[src/rtl/mem_arbiter_if.sv]
// rtl/mem_arbiter_if.sv - icache/dcache/memory signal bundle around the memory arbiter
interface mem_arbiter_if;
    logic        ic_req;
    logic [29:0] ic_addr;
    logic        ic_abort;
    logic        ic_gnt;
    logic        ic_rvalid;
    logic        ic_rlast;
    logic [31:0] ic_rdata;

    logic        dc_req;
    logic        dc_we;
    logic [29:0] dc_addr;
    logic [31:0] dc_wdata;
    logic        dc_gnt;
    logic        dc_wready;
    logic        dc_wdone;
    logic        dc_rvalid;
    logic        dc_rlast;
    logic [31:0] dc_rdata;

    logic        mem_req;
    logic        mem_we;
    logic [29:0] mem_addr;
    logic        mem_ready;
    logic        mem_rvalid;
    logic [31:0] mem_rdata;
    logic        mem_wvalid;
    logic [31:0] mem_wdata;
    logic        mem_wready;

    // master: the arbiter, which drives the memory burst port
    modport master (
        input  ic_req, ic_addr, ic_abort,
        input  dc_req, dc_we, dc_addr, dc_wdata,
        input  mem_ready, mem_rvalid, mem_rdata, mem_wready,
        output ic_gnt, ic_rvalid, ic_rlast, ic_rdata,
        output dc_gnt, dc_wready, dc_wdone, dc_rvalid, dc_rlast, dc_rdata,
        output mem_req, mem_we, mem_addr, mem_wvalid, mem_wdata
    );

    // slave: the caches plus the memory, seen from outside the arbiter
    modport slave (
        output ic_req, ic_addr, ic_abort,
        output dc_req, dc_we, dc_addr, dc_wdata,
        output mem_ready, mem_rvalid, mem_rdata, mem_wready,
        input  ic_gnt, ic_rvalid, ic_rlast, ic_rdata,
        input  dc_gnt, dc_wready, dc_wdone, dc_rvalid, dc_rlast, dc_rdata,
        input  mem_req, mem_we, mem_addr, mem_wvalid, mem_wdata
    );
endinterface

[src/rtl/mem_arbiter.sv]
// rtl/mem_arbiter.sv - round-robin line-burst arbiter between icache and dcache
module mem_arbiter #(
    parameter int LINE_WORDS = 8
) (
    input  logic          clk,
    input  logic          rst_n,
    mem_arbiter_if.master bus
);
    localparam int              CW         = $clog2(LINE_WORDS);
    localparam logic [CW-1:0]   LAST       = CW'(LINE_WORDS - 1);
    localparam logic [29:0]     ALIGN_MASK = ~30'(LINE_WORDS - 1);

    typedef enum logic [1:0] {IDLE, REQ, RDATA, WDATA} state_t;

    state_t          state, state_nxt;
    logic            owner_dc;
    logic            we_q;
    logic [29:0]     addr_q;
    logic [CW-1:0]   cnt;
    logic            abort_flag;
    logic            rr_dc;
    logic            ic_gnt_q, dc_gnt_q, wdone_q;

    logic            any_req, win_dc, beat, last_beat;

    assign any_req   = bus.ic_req | bus.dc_req;
    // on a tie the side that was not served last wins
    assign win_dc    = bus.dc_req & (~bus.ic_req | ~rr_dc);
    assign beat      = ((state == RDATA) & bus.mem_rvalid) | ((state == WDATA) & bus.mem_wready);
    assign last_beat = beat & (cnt == LAST);

    always_ff @(posedge clk or negedge rst_n) begin
        if (!rst_n) state <= IDLE;
        else        state <= state_nxt;
    end

    always_comb begin
        state_nxt = state;
        case (state)
            IDLE:    if (any_req) state_nxt = REQ;
            REQ:     if (bus.mem_ready) state_nxt = we_q ? WDATA : RDATA;
            RDATA,
            WDATA:   if (last_beat) state_nxt = IDLE;
            default: state_nxt = IDLE;
        endcase
    end

    always_ff @(posedge clk or negedge rst_n) begin
        if (!rst_n) begin
            owner_dc   <= 1'b0;
            we_q       <= 1'b0;
            addr_q     <= '0;
            cnt        <= '0;
            abort_flag <= 1'b0;
            rr_dc      <= 1'b1;
            ic_gnt_q   <= 1'b0;
            dc_gnt_q   <= 1'b0;
            wdone_q    <= 1'b0;
        end else begin
            ic_gnt_q <= 1'b0;
            dc_gnt_q <= 1'b0;
            wdone_q  <= 1'b0;
            case (state)
                IDLE: begin
                    abort_flag <= 1'b0;
                    if (any_req) begin
                        owner_dc <= win_dc;
                        we_q     <= win_dc & bus.dc_we;
                        addr_q   <= (win_dc ? bus.dc_addr : bus.ic_addr) & ALIGN_MASK;
                        rr_dc    <= win_dc;
                        ic_gnt_q <= ~win_dc;
                        dc_gnt_q <= win_dc;
                    end
                end
                // abort only hides beats; the memory burst still runs to completion
                REQ, RDATA: if (!owner_dc && bus.ic_abort) abort_flag <= 1'b1;
                default: ;
            endcase
            if (beat) cnt <= cnt + 1'b1;
            if (last_beat && state == WDATA) wdone_q <= 1'b1;
        end
    end

    always_comb begin
        bus.ic_gnt     = ic_gnt_q;
        bus.dc_gnt     = dc_gnt_q;
        bus.dc_wdone   = wdone_q;
        bus.ic_rvalid  = 1'b0;
        bus.ic_rlast   = 1'b0;
        bus.ic_rdata   = '0;
        bus.dc_rvalid  = 1'b0;
        bus.dc_rlast   = 1'b0;
        bus.dc_rdata   = '0;
        bus.dc_wready  = 1'b0;
        bus.mem_req    = 1'b0;
        bus.mem_we     = 1'b0;
        bus.mem_addr   = '0;
        bus.mem_wvalid = 1'b0;
        bus.mem_wdata  = '0;
        case (state)
            REQ: begin
                bus.mem_req  = 1'b1;
                bus.mem_we   = we_q;
                bus.mem_addr = addr_q;
            end
            RDATA: begin
                if (owner_dc) begin
                    bus.dc_rvalid = bus.mem_rvalid;
                    bus.dc_rlast  = bus.mem_rvalid & (cnt == LAST);
                    bus.dc_rdata  = bus.mem_rdata;
                end else begin
                    bus.ic_rvalid = bus.mem_rvalid & ~abort_flag;
                    bus.ic_rlast  = bus.mem_rvalid & ~abort_flag & (cnt == LAST);
                    bus.ic_rdata  = bus.mem_rdata;
                end
            end
            WDATA: begin
                bus.mem_wvalid = 1'b1;
                bus.mem_wdata  = bus.dc_wdata;
                bus.dc_wready  = bus.mem_wready;
            end
            default: ;
        endcase
    end
endmodule
[src/flat_wrapper.sv]
// flat-port wrapper written by rule: the top's interface ports become plain ports
module mem_arbiter_flat 
#(
    parameter int LINE_WORDS = 8
)
  (clk, rst_n, bus_ic_req, bus_ic_addr, bus_ic_abort, bus_dc_req, bus_dc_we, bus_dc_addr, bus_dc_wdata, bus_mem_ready, bus_mem_rvalid, bus_mem_rdata, bus_mem_wready, bus_ic_gnt, bus_ic_rvalid, bus_ic_rlast, bus_ic_rdata, bus_dc_gnt, bus_dc_wready, bus_dc_wdone, bus_dc_rvalid, bus_dc_rlast, bus_dc_rdata, bus_mem_req, bus_mem_we, bus_mem_addr, bus_mem_wvalid, bus_mem_wdata);
  mem_arbiter_if bus_i ();
  input  logic clk;
  input  logic rst_n;
  input wire logic [$bits(bus_i.ic_req)-1:0] bus_ic_req;
  input wire logic [$bits(bus_i.ic_addr)-1:0] bus_ic_addr;
  input wire logic [$bits(bus_i.ic_abort)-1:0] bus_ic_abort;
  input wire logic [$bits(bus_i.dc_req)-1:0] bus_dc_req;
  input wire logic [$bits(bus_i.dc_we)-1:0] bus_dc_we;
  input wire logic [$bits(bus_i.dc_addr)-1:0] bus_dc_addr;
  input wire logic [$bits(bus_i.dc_wdata)-1:0] bus_dc_wdata;
  input wire logic [$bits(bus_i.mem_ready)-1:0] bus_mem_ready;
  input wire logic [$bits(bus_i.mem_rvalid)-1:0] bus_mem_rvalid;
  input wire logic [$bits(bus_i.mem_rdata)-1:0] bus_mem_rdata;
  input wire logic [$bits(bus_i.mem_wready)-1:0] bus_mem_wready;
  output wire logic [$bits(bus_i.ic_gnt)-1:0] bus_ic_gnt;
  output wire logic [$bits(bus_i.ic_rvalid)-1:0] bus_ic_rvalid;
  output wire logic [$bits(bus_i.ic_rlast)-1:0] bus_ic_rlast;
  output wire logic [$bits(bus_i.ic_rdata)-1:0] bus_ic_rdata;
  output wire logic [$bits(bus_i.dc_gnt)-1:0] bus_dc_gnt;
  output wire logic [$bits(bus_i.dc_wready)-1:0] bus_dc_wready;
  output wire logic [$bits(bus_i.dc_wdone)-1:0] bus_dc_wdone;
  output wire logic [$bits(bus_i.dc_rvalid)-1:0] bus_dc_rvalid;
  output wire logic [$bits(bus_i.dc_rlast)-1:0] bus_dc_rlast;
  output wire logic [$bits(bus_i.dc_rdata)-1:0] bus_dc_rdata;
  output wire logic [$bits(bus_i.mem_req)-1:0] bus_mem_req;
  output wire logic [$bits(bus_i.mem_we)-1:0] bus_mem_we;
  output wire logic [$bits(bus_i.mem_addr)-1:0] bus_mem_addr;
  output wire logic [$bits(bus_i.mem_wvalid)-1:0] bus_mem_wvalid;
  output wire logic [$bits(bus_i.mem_wdata)-1:0] bus_mem_wdata;
  assign bus_i.ic_req = bus_ic_req;
  assign bus_i.ic_addr = bus_ic_addr;
  assign bus_i.ic_abort = bus_ic_abort;
  assign bus_i.dc_req = bus_dc_req;
  assign bus_i.dc_we = bus_dc_we;
  assign bus_i.dc_addr = bus_dc_addr;
  assign bus_i.dc_wdata = bus_dc_wdata;
  assign bus_i.mem_ready = bus_mem_ready;
  assign bus_i.mem_rvalid = bus_mem_rvalid;
  assign bus_i.mem_rdata = bus_mem_rdata;
  assign bus_i.mem_wready = bus_mem_wready;
  assign bus_ic_gnt = bus_i.ic_gnt;
  assign bus_ic_rvalid = bus_i.ic_rvalid;
  assign bus_ic_rlast = bus_i.ic_rlast;
  assign bus_ic_rdata = bus_i.ic_rdata;
  assign bus_dc_gnt = bus_i.dc_gnt;
  assign bus_dc_wready = bus_i.dc_wready;
  assign bus_dc_wdone = bus_i.dc_wdone;
  assign bus_dc_rvalid = bus_i.dc_rvalid;
  assign bus_dc_rlast = bus_i.dc_rlast;
  assign bus_dc_rdata = bus_i.dc_rdata;
  assign bus_mem_req = bus_i.mem_req;
  assign bus_mem_we = bus_i.mem_we;
  assign bus_mem_addr = bus_i.mem_addr;
  assign bus_mem_wvalid = bus_i.mem_wvalid;
  assign bus_mem_wdata = bus_i.mem_wdata;
  mem_arbiter #(.LINE_WORDS(LINE_WORDS)) u_core (.clk(clk), .rst_n(rst_n), .bus(bus_i));
endmodule
[config.mk]
export PLATFORM = asap7
export DESIGN_NAME = mem_arbiter_flat
export DESIGN_NICKNAME = d
export VERILOG_FILES = /design/src/rtl/mem_arbiter_if.sv /design/src/rtl/mem_arbiter.sv /design/src/flat_wrapper.sv
export SDC_FILE = /design/constraint.sdc
export NUM_CORES = 1
export LEC_CHECK = 0
export ABC_CLOCK_PERIOD_IN_PS = 660
export BUFFER_PORTS_ARGS = -buffer_cell BUFx2_ASAP7_75t_R
export CAP_MARGIN = 15
export CORE_UTILIZATION = 43
export CORNER = TC
export DETAILED_ROUTE_END_ITERATION = 8
export PLACE_DENSITY = 0.95
export SKIP_CTS_REPAIR_TIMING = 1
export SYNTH_ARGS = -nofsm -noshare
export SYNTH_HDL_FRONTEND = slang
export SYNTH_SLANG_ARGS = --single-unit
[constraint.sdc]
# times in ps, capacitances in fF
create_clock -name clk -period 660 [get_ports clk]
set_input_delay 0 -clock clk [delete_from_list [all_inputs] [get_ports clk]]
set_output_delay 0 -clock clk [all_outputs]
set_load 3 [all_outputs]
* Word level (Yosys, flattened, before mapping)
Cells that the tools add are included.
Word-level totals: bits in registers 39, input port bits 133, output and inout bits 137, word-level logic and storage cells 75, memories kept 0, memory bits (read-only) 0, memory bits (writable) 0, latch bits 0
Cells by class: eq/ne operators 8, $mul 0, add/sub/neg operators 1, divide/modulo/power cells 0, reduce and logical (&&, ||, !) cells 10, shifts and indexed selects 0, muxes and demuxes 31, magnitude comparators 0, bitwise operators 15
Operators by type and width (number):
- $mux 32 | 5
- $mux 30 | 2
- $mux 1 | 19
- $and 1x1->1 | 8
- $mux 2 | 3
- $ne 2x1->1 const B | 3
- $pmux 2 s3 | 1
- $eq 2x2->1 const B | 2
- $not 1->1 | 4
- $reduce_and 2->1 | 2
- $reduce_or 2->1 | 2
- $add 3x1->3 const B | 1
- $eq 3x3->1 const B | 1
- $or 1x1->1 | 3
- $reduce_and 3->1 | 1
- $eq 2x1->1 const B | 1
- $logic_and 1x1->1 | 2
- $logic_not 2->1 | 1
- $ne 2x2->1 const B | 1
- $pmux 1 s2 | 1
- $reduce_bool 2->1 | 1
- $logic_not 1->1 | 1

* Depth between registers and ports, before layout
Gate-level depths: netlist (run 1).
depth in word-level cells 6, mapped depth 6, mapped depth without buffers 4

* Least setup slack after synthesis (run 1)
Ideal clock, no wire load.
path kind register -> register, start point register u_core.state[0], end point register u_core.state[1], arrival 208.9 ps, stages on the path, launching flop included 5, period minus slack after synthesis 217.7 ps, slack 442.3 ps, library setup time 8.8 ps, data required time 651.2 ps, cell sequence DFFASRHQNx1 INVx1 AOI21x1 OR5x1 AO22x1
On the way: longest elaborated chain between the ends 6
Ends and longest elaborated chain:
- from (decl) | line mem_arbiter.sv:15 | state_t state, state_nxt;
- from (signal assigned) | line mem_arbiter.sv:34 | else state <= state_nxt;
- $eq 2x2->1 | line mem_arbiter.sv:29, mem_arbiter.sv:39
- $and 1x1->1 | line mem_arbiter.sv:29 | assign beat = ((state == RDATA) & bus.mem_rvalid) | ((state == WDATA) & bus.mem_wready);
- $or 1x1->1 | line mem_arbiter.sv:29
- $and 1x1->1 | line mem_arbiter.sv:30 | assign last_beat = beat & (cnt == LAST);
- $ne 2x1->1 (no line)
- $reduce_and 3->1 (no line)
Parallel ways exist; a longest one is shown, timed or not. A chain may end at the register's enable or synchronous reset.

* Final worst setup path (run 1)
start point register u_core.state[1], end point output port bus_ic_rlast
On the way: longest elaborated chain between the ends 2
Ends and longest elaborated chain:
- $eq 2x2->1 | line mem_arbiter.sv:100 | case (state)
- $mux 1 | line mem_arbiter.sv:100
- to (decl) | line flat_wrapper.sv:23 | output wire logic [$bits(bus_i.ic_rlast)-1:0] bus_ic_rlast;
No other way between the ends.

==> results.md, run 1 <==
* Share of cells above drive strength 1 at 72.0%
* I/O pin count at 270
* Slew margin rel. at 32.8%
* Synth Instances at 290
* Crit path max-delay cell type: AND3x1
* TritonCTS sink count at 39
* Largest buffer count on any clock path at 2
* Final period utilization at between 50% and 60%
* Setup Skew at 3.95 ps
* Maximum vdd drop at 2.79 mV
* DR DRC count at 0
* Vias in the first global route at 3804
* Ant. Diodes at 0
* Worst Path Arrival at 390 ps
* Synthesized area per cell at 0.134 um^2
* PD cells at 8480 mW/mm^2
* Combinational power share at 66.4%
* Worst-path fanout max at 33
* Post-synthesis sequential area ratio at 38.2%
* Total GRT Usage at about an eighth
* Crit path kind: reg2out
* FF-to-FF End: u_core.state[1]
* P&R area growth vs syn at 78.7%
* Worst Max-Slew Pin Slew at 215 ps
* Largest net degree at the start of global routing at 40
* FF+latch count, synth at 39
* R2r startpoint: u_core.state[0]
* Switching Fraction at 44.4%
* CTS buffer count at 5
* Vias at 4762
* Total gr overflow at 0
* Hold slack final at -18.9 ps
* Status: finished, violations left
* Avg Vias per Cell at around 6
* Root Buffer: BUFx2
* Port Buffers at 260
* Initial Util at ~45%
* Achievable Freq at roughly 2600 MHz
* Cell Chain, Critical Path: INVx1, AND3x1, AND3x1, AND2x2, BUFx2
* Pre-antenna DRT Iters at 7
* Fin Setup TNS at 0 ps
* CP endpoint kind: primary output
* Slew Viols, Final at 0
* Crit path from: u_core.state[1]
* Leak at 59.2 nW
* Yosys Warn Count at 1
* Clock share of power at 7.5%
* Worst Setup Start Kind: register
* Reg area at 14.8 um^2
* Routed len/inst at 2.22 um
* Multi-input gate area at between 20 and 25 um^2
* RSZ-0062 raised after global routing: no
* Hold Path Class: in2reg
* CP required at ~660 ps
* DRT iter0 DRCs at 132
* Final nets at 836
* Die area at 132 um^2
* Max Cap Viol at 0
* Detail Route Antenna Nets at 0
* Sequential share of power at 26.1%
* Distinct cells, synth at 26
* Post-layout minimum cycle time at 390 ps
* Clk Latency, worst-skew pair at 54 ps
* Core box area at about 87 um^2
* Most frequent CP cell: AND3x1
* P_sw at 260 uW
* CTS tree: built
* Die width at roughly 11 um
* Reg2Reg Depth at 6
* Synthesized area at approximately 39 um^2
* Setup violators final at 0
* Final Hold Vio Count at 10
* Fillers at 393
* First-pass GRT wire length at between 2 and 2.5 mm
* Die Ht at ~11 um
* P_int at approximately 330 uW
* R2r setup slk at ~330 ps
* Cell row count at 34
* Routability Congestion at ~0.61
* Slowest Stage Delay on Critical Path at 109 ps
* Reg clk slew, reported paths at between 30 and 40 ps
* Failing checks: negative hold slack
* Worst Setup EP: bus_ic_rlast
* Final Util at 79.8%
* H-tree lvl count at 2
* Routed WL at 1.71 mm
* Final HPWL DP at 1.16 mm
[state kept, by name, summed over array words and instances (netlist names)]
| register | cells |
|---|---|
| u_core.state | 2 |
| u_core.bus.ic_gnt | 1 |
| u_core.abort_flag | 1 |
| u_core.we_q | 1 |
| u_core.cnt | 3 |
| u_core.addr_q | 27 |
| u_core.bus.dc_wdone | 1 |
| u_core.owner_dc | 1 |
| u_core.rr_dc | 1 |
| u_core.bus.dc_gnt | 1 |
[worst min-delay path by stage]
stage	startpoint	end	cells after the start
final	bus_dc_addr[5]	u_core.addr_q[5]	3
after global routing	bus_dc_addr[28]	u_core.addr_q[28]	3
after CTS	bus_dc_we	u_core.we_q	2
after detailed placement	bus_dc_we	u_core.we_q	2
after global placement	bus_dc_we	u_core.we_q	2
after floorplan	rst_n	u_core.rr_dc	0
[cells in the mapped netlist (all sizes together)]
cell type | number | area (um^2)
AND3 | 7 | 0.612
AO221 | 27 | 3.94
NOR2 | 58 | 5.07
TIEHI | 1 | 0.0437
OR4 | 1 | 0.102
OA21 | 2 | 0.204
AO21 | 1 | 0.0875
OR2 | 1 | 0.0875
NOR3 | 1 | 0.160
BUF | 25 | 2.60
NAND2 | 2 | 0.175
XOR2 | 2 | 0.321
INV | 11 | 0.481
AO22 | 1 | 0.131
AND2 | 102 | 8.98
TIELO | 1 | 0.0437
AOI21 | 2 | 0.233
OR3 | 1 | 0.0875
OAI21 | 3 | 0.350
OR5 | 1 | 0.117
OA211 | 1 | 0.117
DFFASRHQN | 39 | 14.8
[critical path: cells and delay by family (launching register included)]
kind	cells	cell delay, ps
DFF	1	97
buffers and inverters	2	52
and+or+nand+nor	3	178
[through the flow]
stage	total power, mW	cells	setup slack (ps)	hold WS [ps]	area [um^2]
final	0.587	772	270	-18.9	69.2
after global placement	0.484	634	353	24.9	58.9
after floorplan	0.401	330	442	-26.7	40.5
after detailed placement	0.490	634	343	25.2	58.9
after global routing	0.603	772	254	-21.2	69.2
after CTS	0.532	642	277	-40.2	59.7
[cells in the final DEF, fill, tap and decap left out, types with 2 or more instances in the layout]
| cell | synthesis | layout |
|---|---|---|
| AND2x2 | 101 | 101 |
| AND3x1 | 7 | 7 |
| AO221x1 | 27 | 27 |
| AOI21x1 | 2 | 2 |
| BUFx2 | 12 | 395 |
| DFFASRHQNx1 | 39 | 39 |
| INVx1 | 11 | 11 |
| NAND2x1 | 2 | 2 |
| NOR2x1 | 58 | 58 |
| OA21x2 | 2 | 2 |
| OAI21x1 | 3 | 3 |
| TIEHIx1 | 1 | 39 |
| TIELOx1 | 1 | 3 |
| XOR2x2 | 2 | 2 |
[power groups by stage]
stage / clock network, mW / logic (mW) / registers [mW]
6_report: 0.0438 / 0.390 / 0.153
3_5_place_dp: 0 / 0.337 / 0.153
3_3_place_gp: 0 / 0.333 / 0.151
5_1_grt: 0.0456 / 0.402 / 0.155
4_1_cts: 0.0434 / 0.338 / 0.151
2_1_floorplan: 0 / 0.254 / 0.147
[layer usage]
| layer | up-vias | track usage (%) | wire length, um | share of wire, % |
|---|---|---|---|---|
| M4 | 146 | 8.12 | 275 | 16 |
| M7 | - | 0 | 0 | 0 |
| M3 | 560 | 23.5 | 831 | 48 |
| M6 | 0 | 0 | 0 | 0 |
| M1 | 1722 | - | - | - |
| M2 | 2334 | 22.3 | 479 | 28 |
| M5 | 0 | 5.25 | 127 | 7.4 |
[logic make-up after synthesis]
logic type      Yosys count  synth area share, %
other cells               2                0.226
buf+inv                  36                 7.94
compound gates           37                 13.1
simple gates            174                 39.8
xor+xnor                  2                0.828
flops                    39                 38.2
[layout make-up]
class | instances | share of cell area [%]
clock buffer | 7 | 1.07
clock inverter | 1 | 0.105
inverter | 11 | 0.695
multi-input combinational | 213 | 30.0
sequential | 39 | 21.4
tap | 68 | 2.87
tie | 42 | 2.65
timing repair buffer | 391 | 41.2
No activity file was read; power rests on OpenSTA's default activity.
==> inputs of run 2 (changes only) <==
Settings changed: ABC_CLOCK_PERIOD_IN_PS 660 to 323, CORE_UTILIZATION 43 to 36, PLACE_DENSITY 0.95 to 0.86.
Clock period 660 ps to 323 ps, I/O delays scaled along.
==> run 2 against run 1 <==
Via count fell by 2.6%. Critical endpoint is now bus_ic_rdata[13]. Sequential power rose by 100%. Worst hold slack got worse by 0.96 ps. Combinational power rose by 110%. The flow still finishes with violations (negative hold slack).
==> results.md, run 2 (same netlist as run 1, synthesis figures left out) <==
* Pre-antenna DRT Iters at 4 (-3)
* Routability Congestion at 0.569 (-6.5%)
* Reg clk slew, reported paths at 42 ps (+4 ps)
* Detail Route Antenna Nets at 0 (unchanged)
* Leak at 60.6 nW (+2.5%)
* Reg2Reg Depth at 7 (+1)
* Worst Path Arrival at 307 ps (-83 ps)
* Worst Max-Slew Pin Slew at 161 ps (-53.8 ps)
* Slew Viols, Final at 0 (unchanged)
* Final HPWL DP at 1.04 mm (-10%)
* Routed len/inst at 1.89 um (-15%)
* Largest buffer count on any clock path at 2 (unchanged)
* Maximum vdd drop at 6.78 mV (+140%)
* Placement Cell Area at 59.8 um^2 (+1.5%)
* Die Ht at 12.4 um (+7.7%)
* Fin cells at 793 (+2.7%)
* Vias in the first global route at 3711 (-2.4%)
* WHS Path Cells at 3 (unchanged)
* Hold slack final at -19.8 ps (-0.958 ps)
* Cell row count at 38 (+12%)
* Port Buffers at 260 (unchanged)
* PD cells at 16800 mW/mm^2 (+98%)
* Final period utilization at 95.0%
* Largest register by flop count: u_core.addr_q
* H-tree lvl count at 2 (unchanged)
* Die width at 12.4 um (+7.7%)
* Achievable Freq at 3260 MHz
* Final nets at 849 (+1.6%)
* Status: finished, violations left
* R2r startpoint: u_core.state[1]
* Hold path endpoint: u_core.addr_q[21]
* CP endpoint kind: primary output
* Ant. Diodes at 0 (unchanged)
* Dpl cells at 648 (+2.2%)
* DP Worst Slack at 59.3 ps (-284 ps)
* P&R area growth vs syn at 81.8%
* Fin Setup TNS at 0 ps (unchanged)
* Biggest regs: u_core.addr_q (27), u_core.cnt (3), u_core.state (2)
* Final Hold Vio Count at 9 (-1)
* R2r setup slk at 25 ps (-300 ps)
* Setup WS post-layout at 16.1 ps (-254 ps)
* Slew margin rel. at 49.6% (+17 points)
* Share of cells above drive strength 1 at 72.5% (+0.51 points)
* DR DRC count at 0 (unchanged)
* Post-layout minimum cycle time at 307 ps
* Crit path kind: reg2out
* Largest net degree at the start of global routing at 40 (unchanged)
* Failing checks: negative hold slack
* Setup violators final at 0 (unchanged)
* Hold Path Class: in2reg
* First-pass GRT wire length at 1.84 mm (-8.7%)
* Avg Vias per Cell at 5.85 (-5.2%)
* Max Cap Viol at 0 (unchanged)
* Total GRT Usage at 9.18% (-2.8 points)
* TritonCTS sink count at 39 (unchanged)
* RSZ-0062 raised after global routing: no
* Die area at 153 um^2 (+16%)
* Post-route cell area at 70.4 um^2 (+1.7%)
* Vias at 4638 (-2.6%)
* Total power at 1.18 mW (+100%)
* Worst Setup Start Kind: register
* Worst-path fanout max at 32 (-3.0%)
* FF-to-FF End: u_core.addr_q[27]
* I/O pin count at 270 (unchanged)
* Most frequent cells in the layout: BUFx2, AND2x2, NOR2x1
* Root Buffer: BUFx2
* Max reg flops at 27 (unchanged)
* Total gr overflow at 0 (unchanged)
* DRT iter0 DRCs at 147 (+11%)
* CP required at 323 ps (-337 ps)
* Commonest non-fill, non-tap cell in the layout: BUFx2
* Routed WL at 1.50 mm (-12%)
* Setup Skew at 4.86 ps (+0.911 ps)
* Clk Latency, worst-skew pair at 54 ps (about the same)
* Core box area at 106 um^2 (+22%)
* CTS tree: built
* CTS buffer count at 5 (unchanged)
* Initial Util at 36.6% (-8.0 points)
* HP Start: bus_dc_addr[21]
==> run 2: worst max path at each step <==
| stage | endpoint | from | slack, ps | depth (start not counted) |
|---|---|---|---|---|
| 5_1_grt | bus_ic_rdata[13] | u_core.state[1] | 3 | 5 |
| 4_1_cts | bus_ic_rdata[13] | u_core.state[1] | 4 | 5 |
| 3_3_place_gp | u_core.addr_q[20] | u_core.state[1] | 64 | 5 |
| 3_5_place_dp | u_core.addr_q[24] | u_core.state[1] | 59 | 5 |
| 6_report | bus_ic_rdata[13] | u_core.state[1] | 16 | 5 |
| 2_1_floorplan | u_core.state[1] | u_core.state[0] | 105 | 4 |
==> run 2: cell type report <==
type,count,area [um^2]
Clock buffer,5,0.365
Clock inverter,3,0.233
Fill cell,488,35.4
Inverter,11,0.481
Multi-Input combinational cell,213,20.8
Sequential cell,39,14.8
Tap cell,76,2.22
Tie cell,42,1.84
Timing Repair Buffer,404,29.7
==> run 2: routing by layer <==
metal	wire length, um	GRT usage (%)
M7	0	0
M6	0	0
M5	124	3.67
M4	264	6.03
M3	690	16.8
M2	423	19.1
==> run 2: stage by stage <==
step / hold WS (ps) / util, %
5_1_grt: -21.9 / 66.5
3_5_place_dp: 26.2 / 56.5
2_1_floorplan: -26.7 / -
4_1_cts: -40.4 / 57.1
3_3_place_gp: 25.9 / 56.5
6_report: -19.8 / 66.5
==> run 2: critical path, stage by stage, from the launching register on <==
cell and delay [ps]:
DFFASRHQNx1 86, INVx1 26, AND3x1 33, BUFx3 44
AND2x2 33, BUFx2 23
==> run 2: power by group <==
group	total (mW)	internal (mW)	switching, mW
sequential	0.309	0.236	0.0728
combinational	0.800	0.402	0.398
clock	0.0719	0.0200	0.0519
total	1.18	0.658	0.523
==> inputs of run 3 (changes only) <==
Settings changed: PLACE_DENSITY 0.86 to not set, PLACE_DENSITY_LB_ADDON set to 0.08.
==> run 3 against run 2 <==
The run still ends with negative hold slack unresolved. Non-clock buffer count up 2. Fmax grew 3.5%. Sequential cell count unchanged. Setup slack better by 10 ps. Clock skew is 0.26 ps higher. Final cell count increased by 0.25%. Register-to-register slack better by 14 ps. Routed wire length decreased by 7.6%. Largest cell class unchanged.
==> results.md, run 3 (same netlist as run 1, synthesis figures left out) <==
* Status: finished, violations left
* Failing checks: negative hold slack
* Worst Max-Slew Pin Slew at 104 ps (-57.2 ps)
* Crit path kind: reg2out
* DRT iter0 DRCs at 88 (-40%)
* R2r setup slk at 38 ps (+14 ps)
* WHS Path Cells at 3 (unchanged)
* Share of cells above drive strength 1 at 72.6% (+0.076 points)
* Biggest regs: u_core.addr_q (27), u_core.cnt (3), u_core.state (2)
* R2r startpoint: u_core.state[1]
* Cell row count at 38 (unchanged)
* CTS buffer count at 5 (unchanged)
* Routability Congestion at 0.560 (-1.5%)
* Hold Path Class: in2reg
* Final nets at 851 (+0.24%)
* Vias at 4508 (-2.8%)
* Crit path max-delay cell type: DFFASRHQNx1
* Max reg flops at 27 (unchanged)
* Final period utilization at 91.8% (-3.2 points)
* Initial Util at 36.6% (unchanged)
* Total GRT Usage at 9.55% (+0.36 points)
* Leak at 61.2 nW (+0.95%)
* DP Worst Slack at 56.1 ps (-3.17 ps)
* PD cells at 16800 mW/mm^2 (+0.25%)
* I/O pin count at 270 (unchanged)
* Reg2Reg Depth at 7 (unchanged)
* Setup violators final at 0 (unchanged)
* First-pass GRT wire length at 1.89 mm (+2.9%)
* Largest net degree at the start of global routing at 35 (-13%)
* Routed WL at 1.39 mm (-7.6%)
* Ant. Diodes at 0 (unchanged)
* Slew Viols, Final at 0 (unchanged)
* P&R area growth vs syn at 82.8%
* Die Ht at 12.4 um (unchanged)
* Pre-antenna DRT Iters at 4 (unchanged)
* Largest register by flop count: u_core.addr_q
* Vias in the first global route at 3926 (+5.8%)
* Avg Vias per Cell at 5.67 (-3.0%)
* H-tree lvl count at 2 (unchanged)
* Routed M3 length at 668 um (-3.2%)
* Fin cells at 795 (+0.25%)
* Final Hold Vio Count at 8 (-1)
* CP required at 323 ps (about the same)
* Die width at 12.4 um (unchanged)
* Slowest Stage Delay on Critical Path at 72 ps (-14 ps)
* Root Buffer: BUFx2
* M4 Wirelength at 177 um (-33%)
* Achievable Freq at 3370 MHz (+3.5%)
* Commonest non-fill, non-tap cell in the layout: BUFx2
* DR DRC count at 0 (unchanged)
* FF-to-FF End: u_core.addr_q[27]
* Port Buffers at 260 (unchanged)
* Final HPWL DP at 1.05 mm (+0.68%)
* CP endpoint kind: primary output
* Fin Setup TNS at 0 ps (unchanged)
* Placement Cell Area at 60.0 um^2 (+0.29%)
* Most frequent CP cell: BUFx3
* CTS tree: built
* Setup Skew at 5.12 ps (+0.265 ps)
* Post-layout minimum cycle time at 296 ps (-10.4 ps)
* Hold slack final at -17.8 ps (+2.03 ps)
* Total gr overflow at 0 (unchanged)
* Most frequent cells in the layout: BUFx2, AND2x2, NOR2x1
* Cell Chain, Critical Path: BUFx3, OR2x2, INVx1, BUFx3, AND2x2, BUFx2
* Max Cap Viol at 0 (unchanged)
* Setup WS post-layout at 26.5 ps (+10.4 ps)
* Worst-path fanout max at 34 (+6.3%)
* Hold path endpoint: u_core.addr_q[7]
* Clk Latency, worst-skew pair at 55 ps (about the same)
* Largest buffer count on any clock path at 2 (unchanged)
* HP Start: bus_dc_addr[7]
* Worst Path Arrival at 296 ps (-10 ps)
* RSZ-0062 raised after global routing: no
* Maximum vdd drop at 6.30 mV (-7.1%)
* WL M2 at 442 um (+4.5%)
* Total power at 1.19 mW (+0.81%)
* Worst Setup Start Kind: register
* Core box area at 106 um^2 (unchanged)
* Dpl cells at 650 (+0.31%)
* TritonCTS sink count at 39 (unchanged)
* Post-route cell area at 70.8 um^2 (+0.56%)
* Slew margin rel. at 67.5% (+18 points)
* Detail Route Antenna Nets at 0 (unchanged)
* Reg clk slew, reported paths at 37 ps (-5 ps)
* Die area at 153 um^2 (unchanged)
* Routed len/inst at 1.75 um (-7.8%)
==> run 3: changes by cell type in the layout (fill, tap and decap cells not counted), sizes merged <==
cell | before | now
INV | 14 | 12
BUF | 409 | 413
==> run 3: through the flow <==
step / utilization (%) / hold WS (ps)
after global placement: 56.7 / -1.25
after floorplan: - / -26.7
after detailed placement: 56.7 / -0.988
after CTS: 57.4 / -66.8
after global routing: 66.9 / -21.4
final: 66.9 / -17.8
==> run 3: routing by layer <==
metal	GRT usage (%)	vias to the layer above	part of all wire, %
M7	0	-	0
M4	4.87	153	13
M3	18.3	377	48
M1	-	1752	-
M2	19.5	2226	32
M5	4.52	0	7.1
M6	0	0	0
==> run 3: how the worst max path moves through the flow <==
stage	to	startpoint	depth (start not counted)	slack [ps]
CTS	bus_ic_rdata[25]	u_core.state[1]	5	3
global placement	u_core.addr_q[21]	u_core.state[1]	5	58
detailed placement	u_core.addr_q[24]	u_core.state[1]	5	56
finish	bus_mem_wdata[14]	u_core.state[1]	6	27
global route	bus_mem_wdata[14]	u_core.state[1]	6	13
floorplan	u_core.state[1]	u_core.state[0]	4	105
==> run 3: critical path, delay by kind of cell, from the launching register on <==
kind / cells / cell delay [ps]
and+or+nand+nor: 2 / 60
buffers and inverters: 4 / 106
DFF: 1 / 72
==> run 3: power breakdown <==
part	internal (mW)	leakage [nW]	switching (mW)
Clock	0.0403	0.964	0.0480
Sequential	0.236	6.66	0.0685
Combinational	0.403	53.6	0.394
Total	0.679	61.2	0.511
==> run 3: area by class of cell <==
type / instances / area [um^2]
clock buffers: 7 / 0.744
clock inverters: 1 / 0.0729
fillers: 599 / 35.0
inverters: 11 / 0.481
multi-input cells: 213 / 20.8
flip-flops and latches: 39 / 14.8
well taps: 76 / 2.22
tie cells: 42 / 1.84
repair buffers: 406 / 29.9
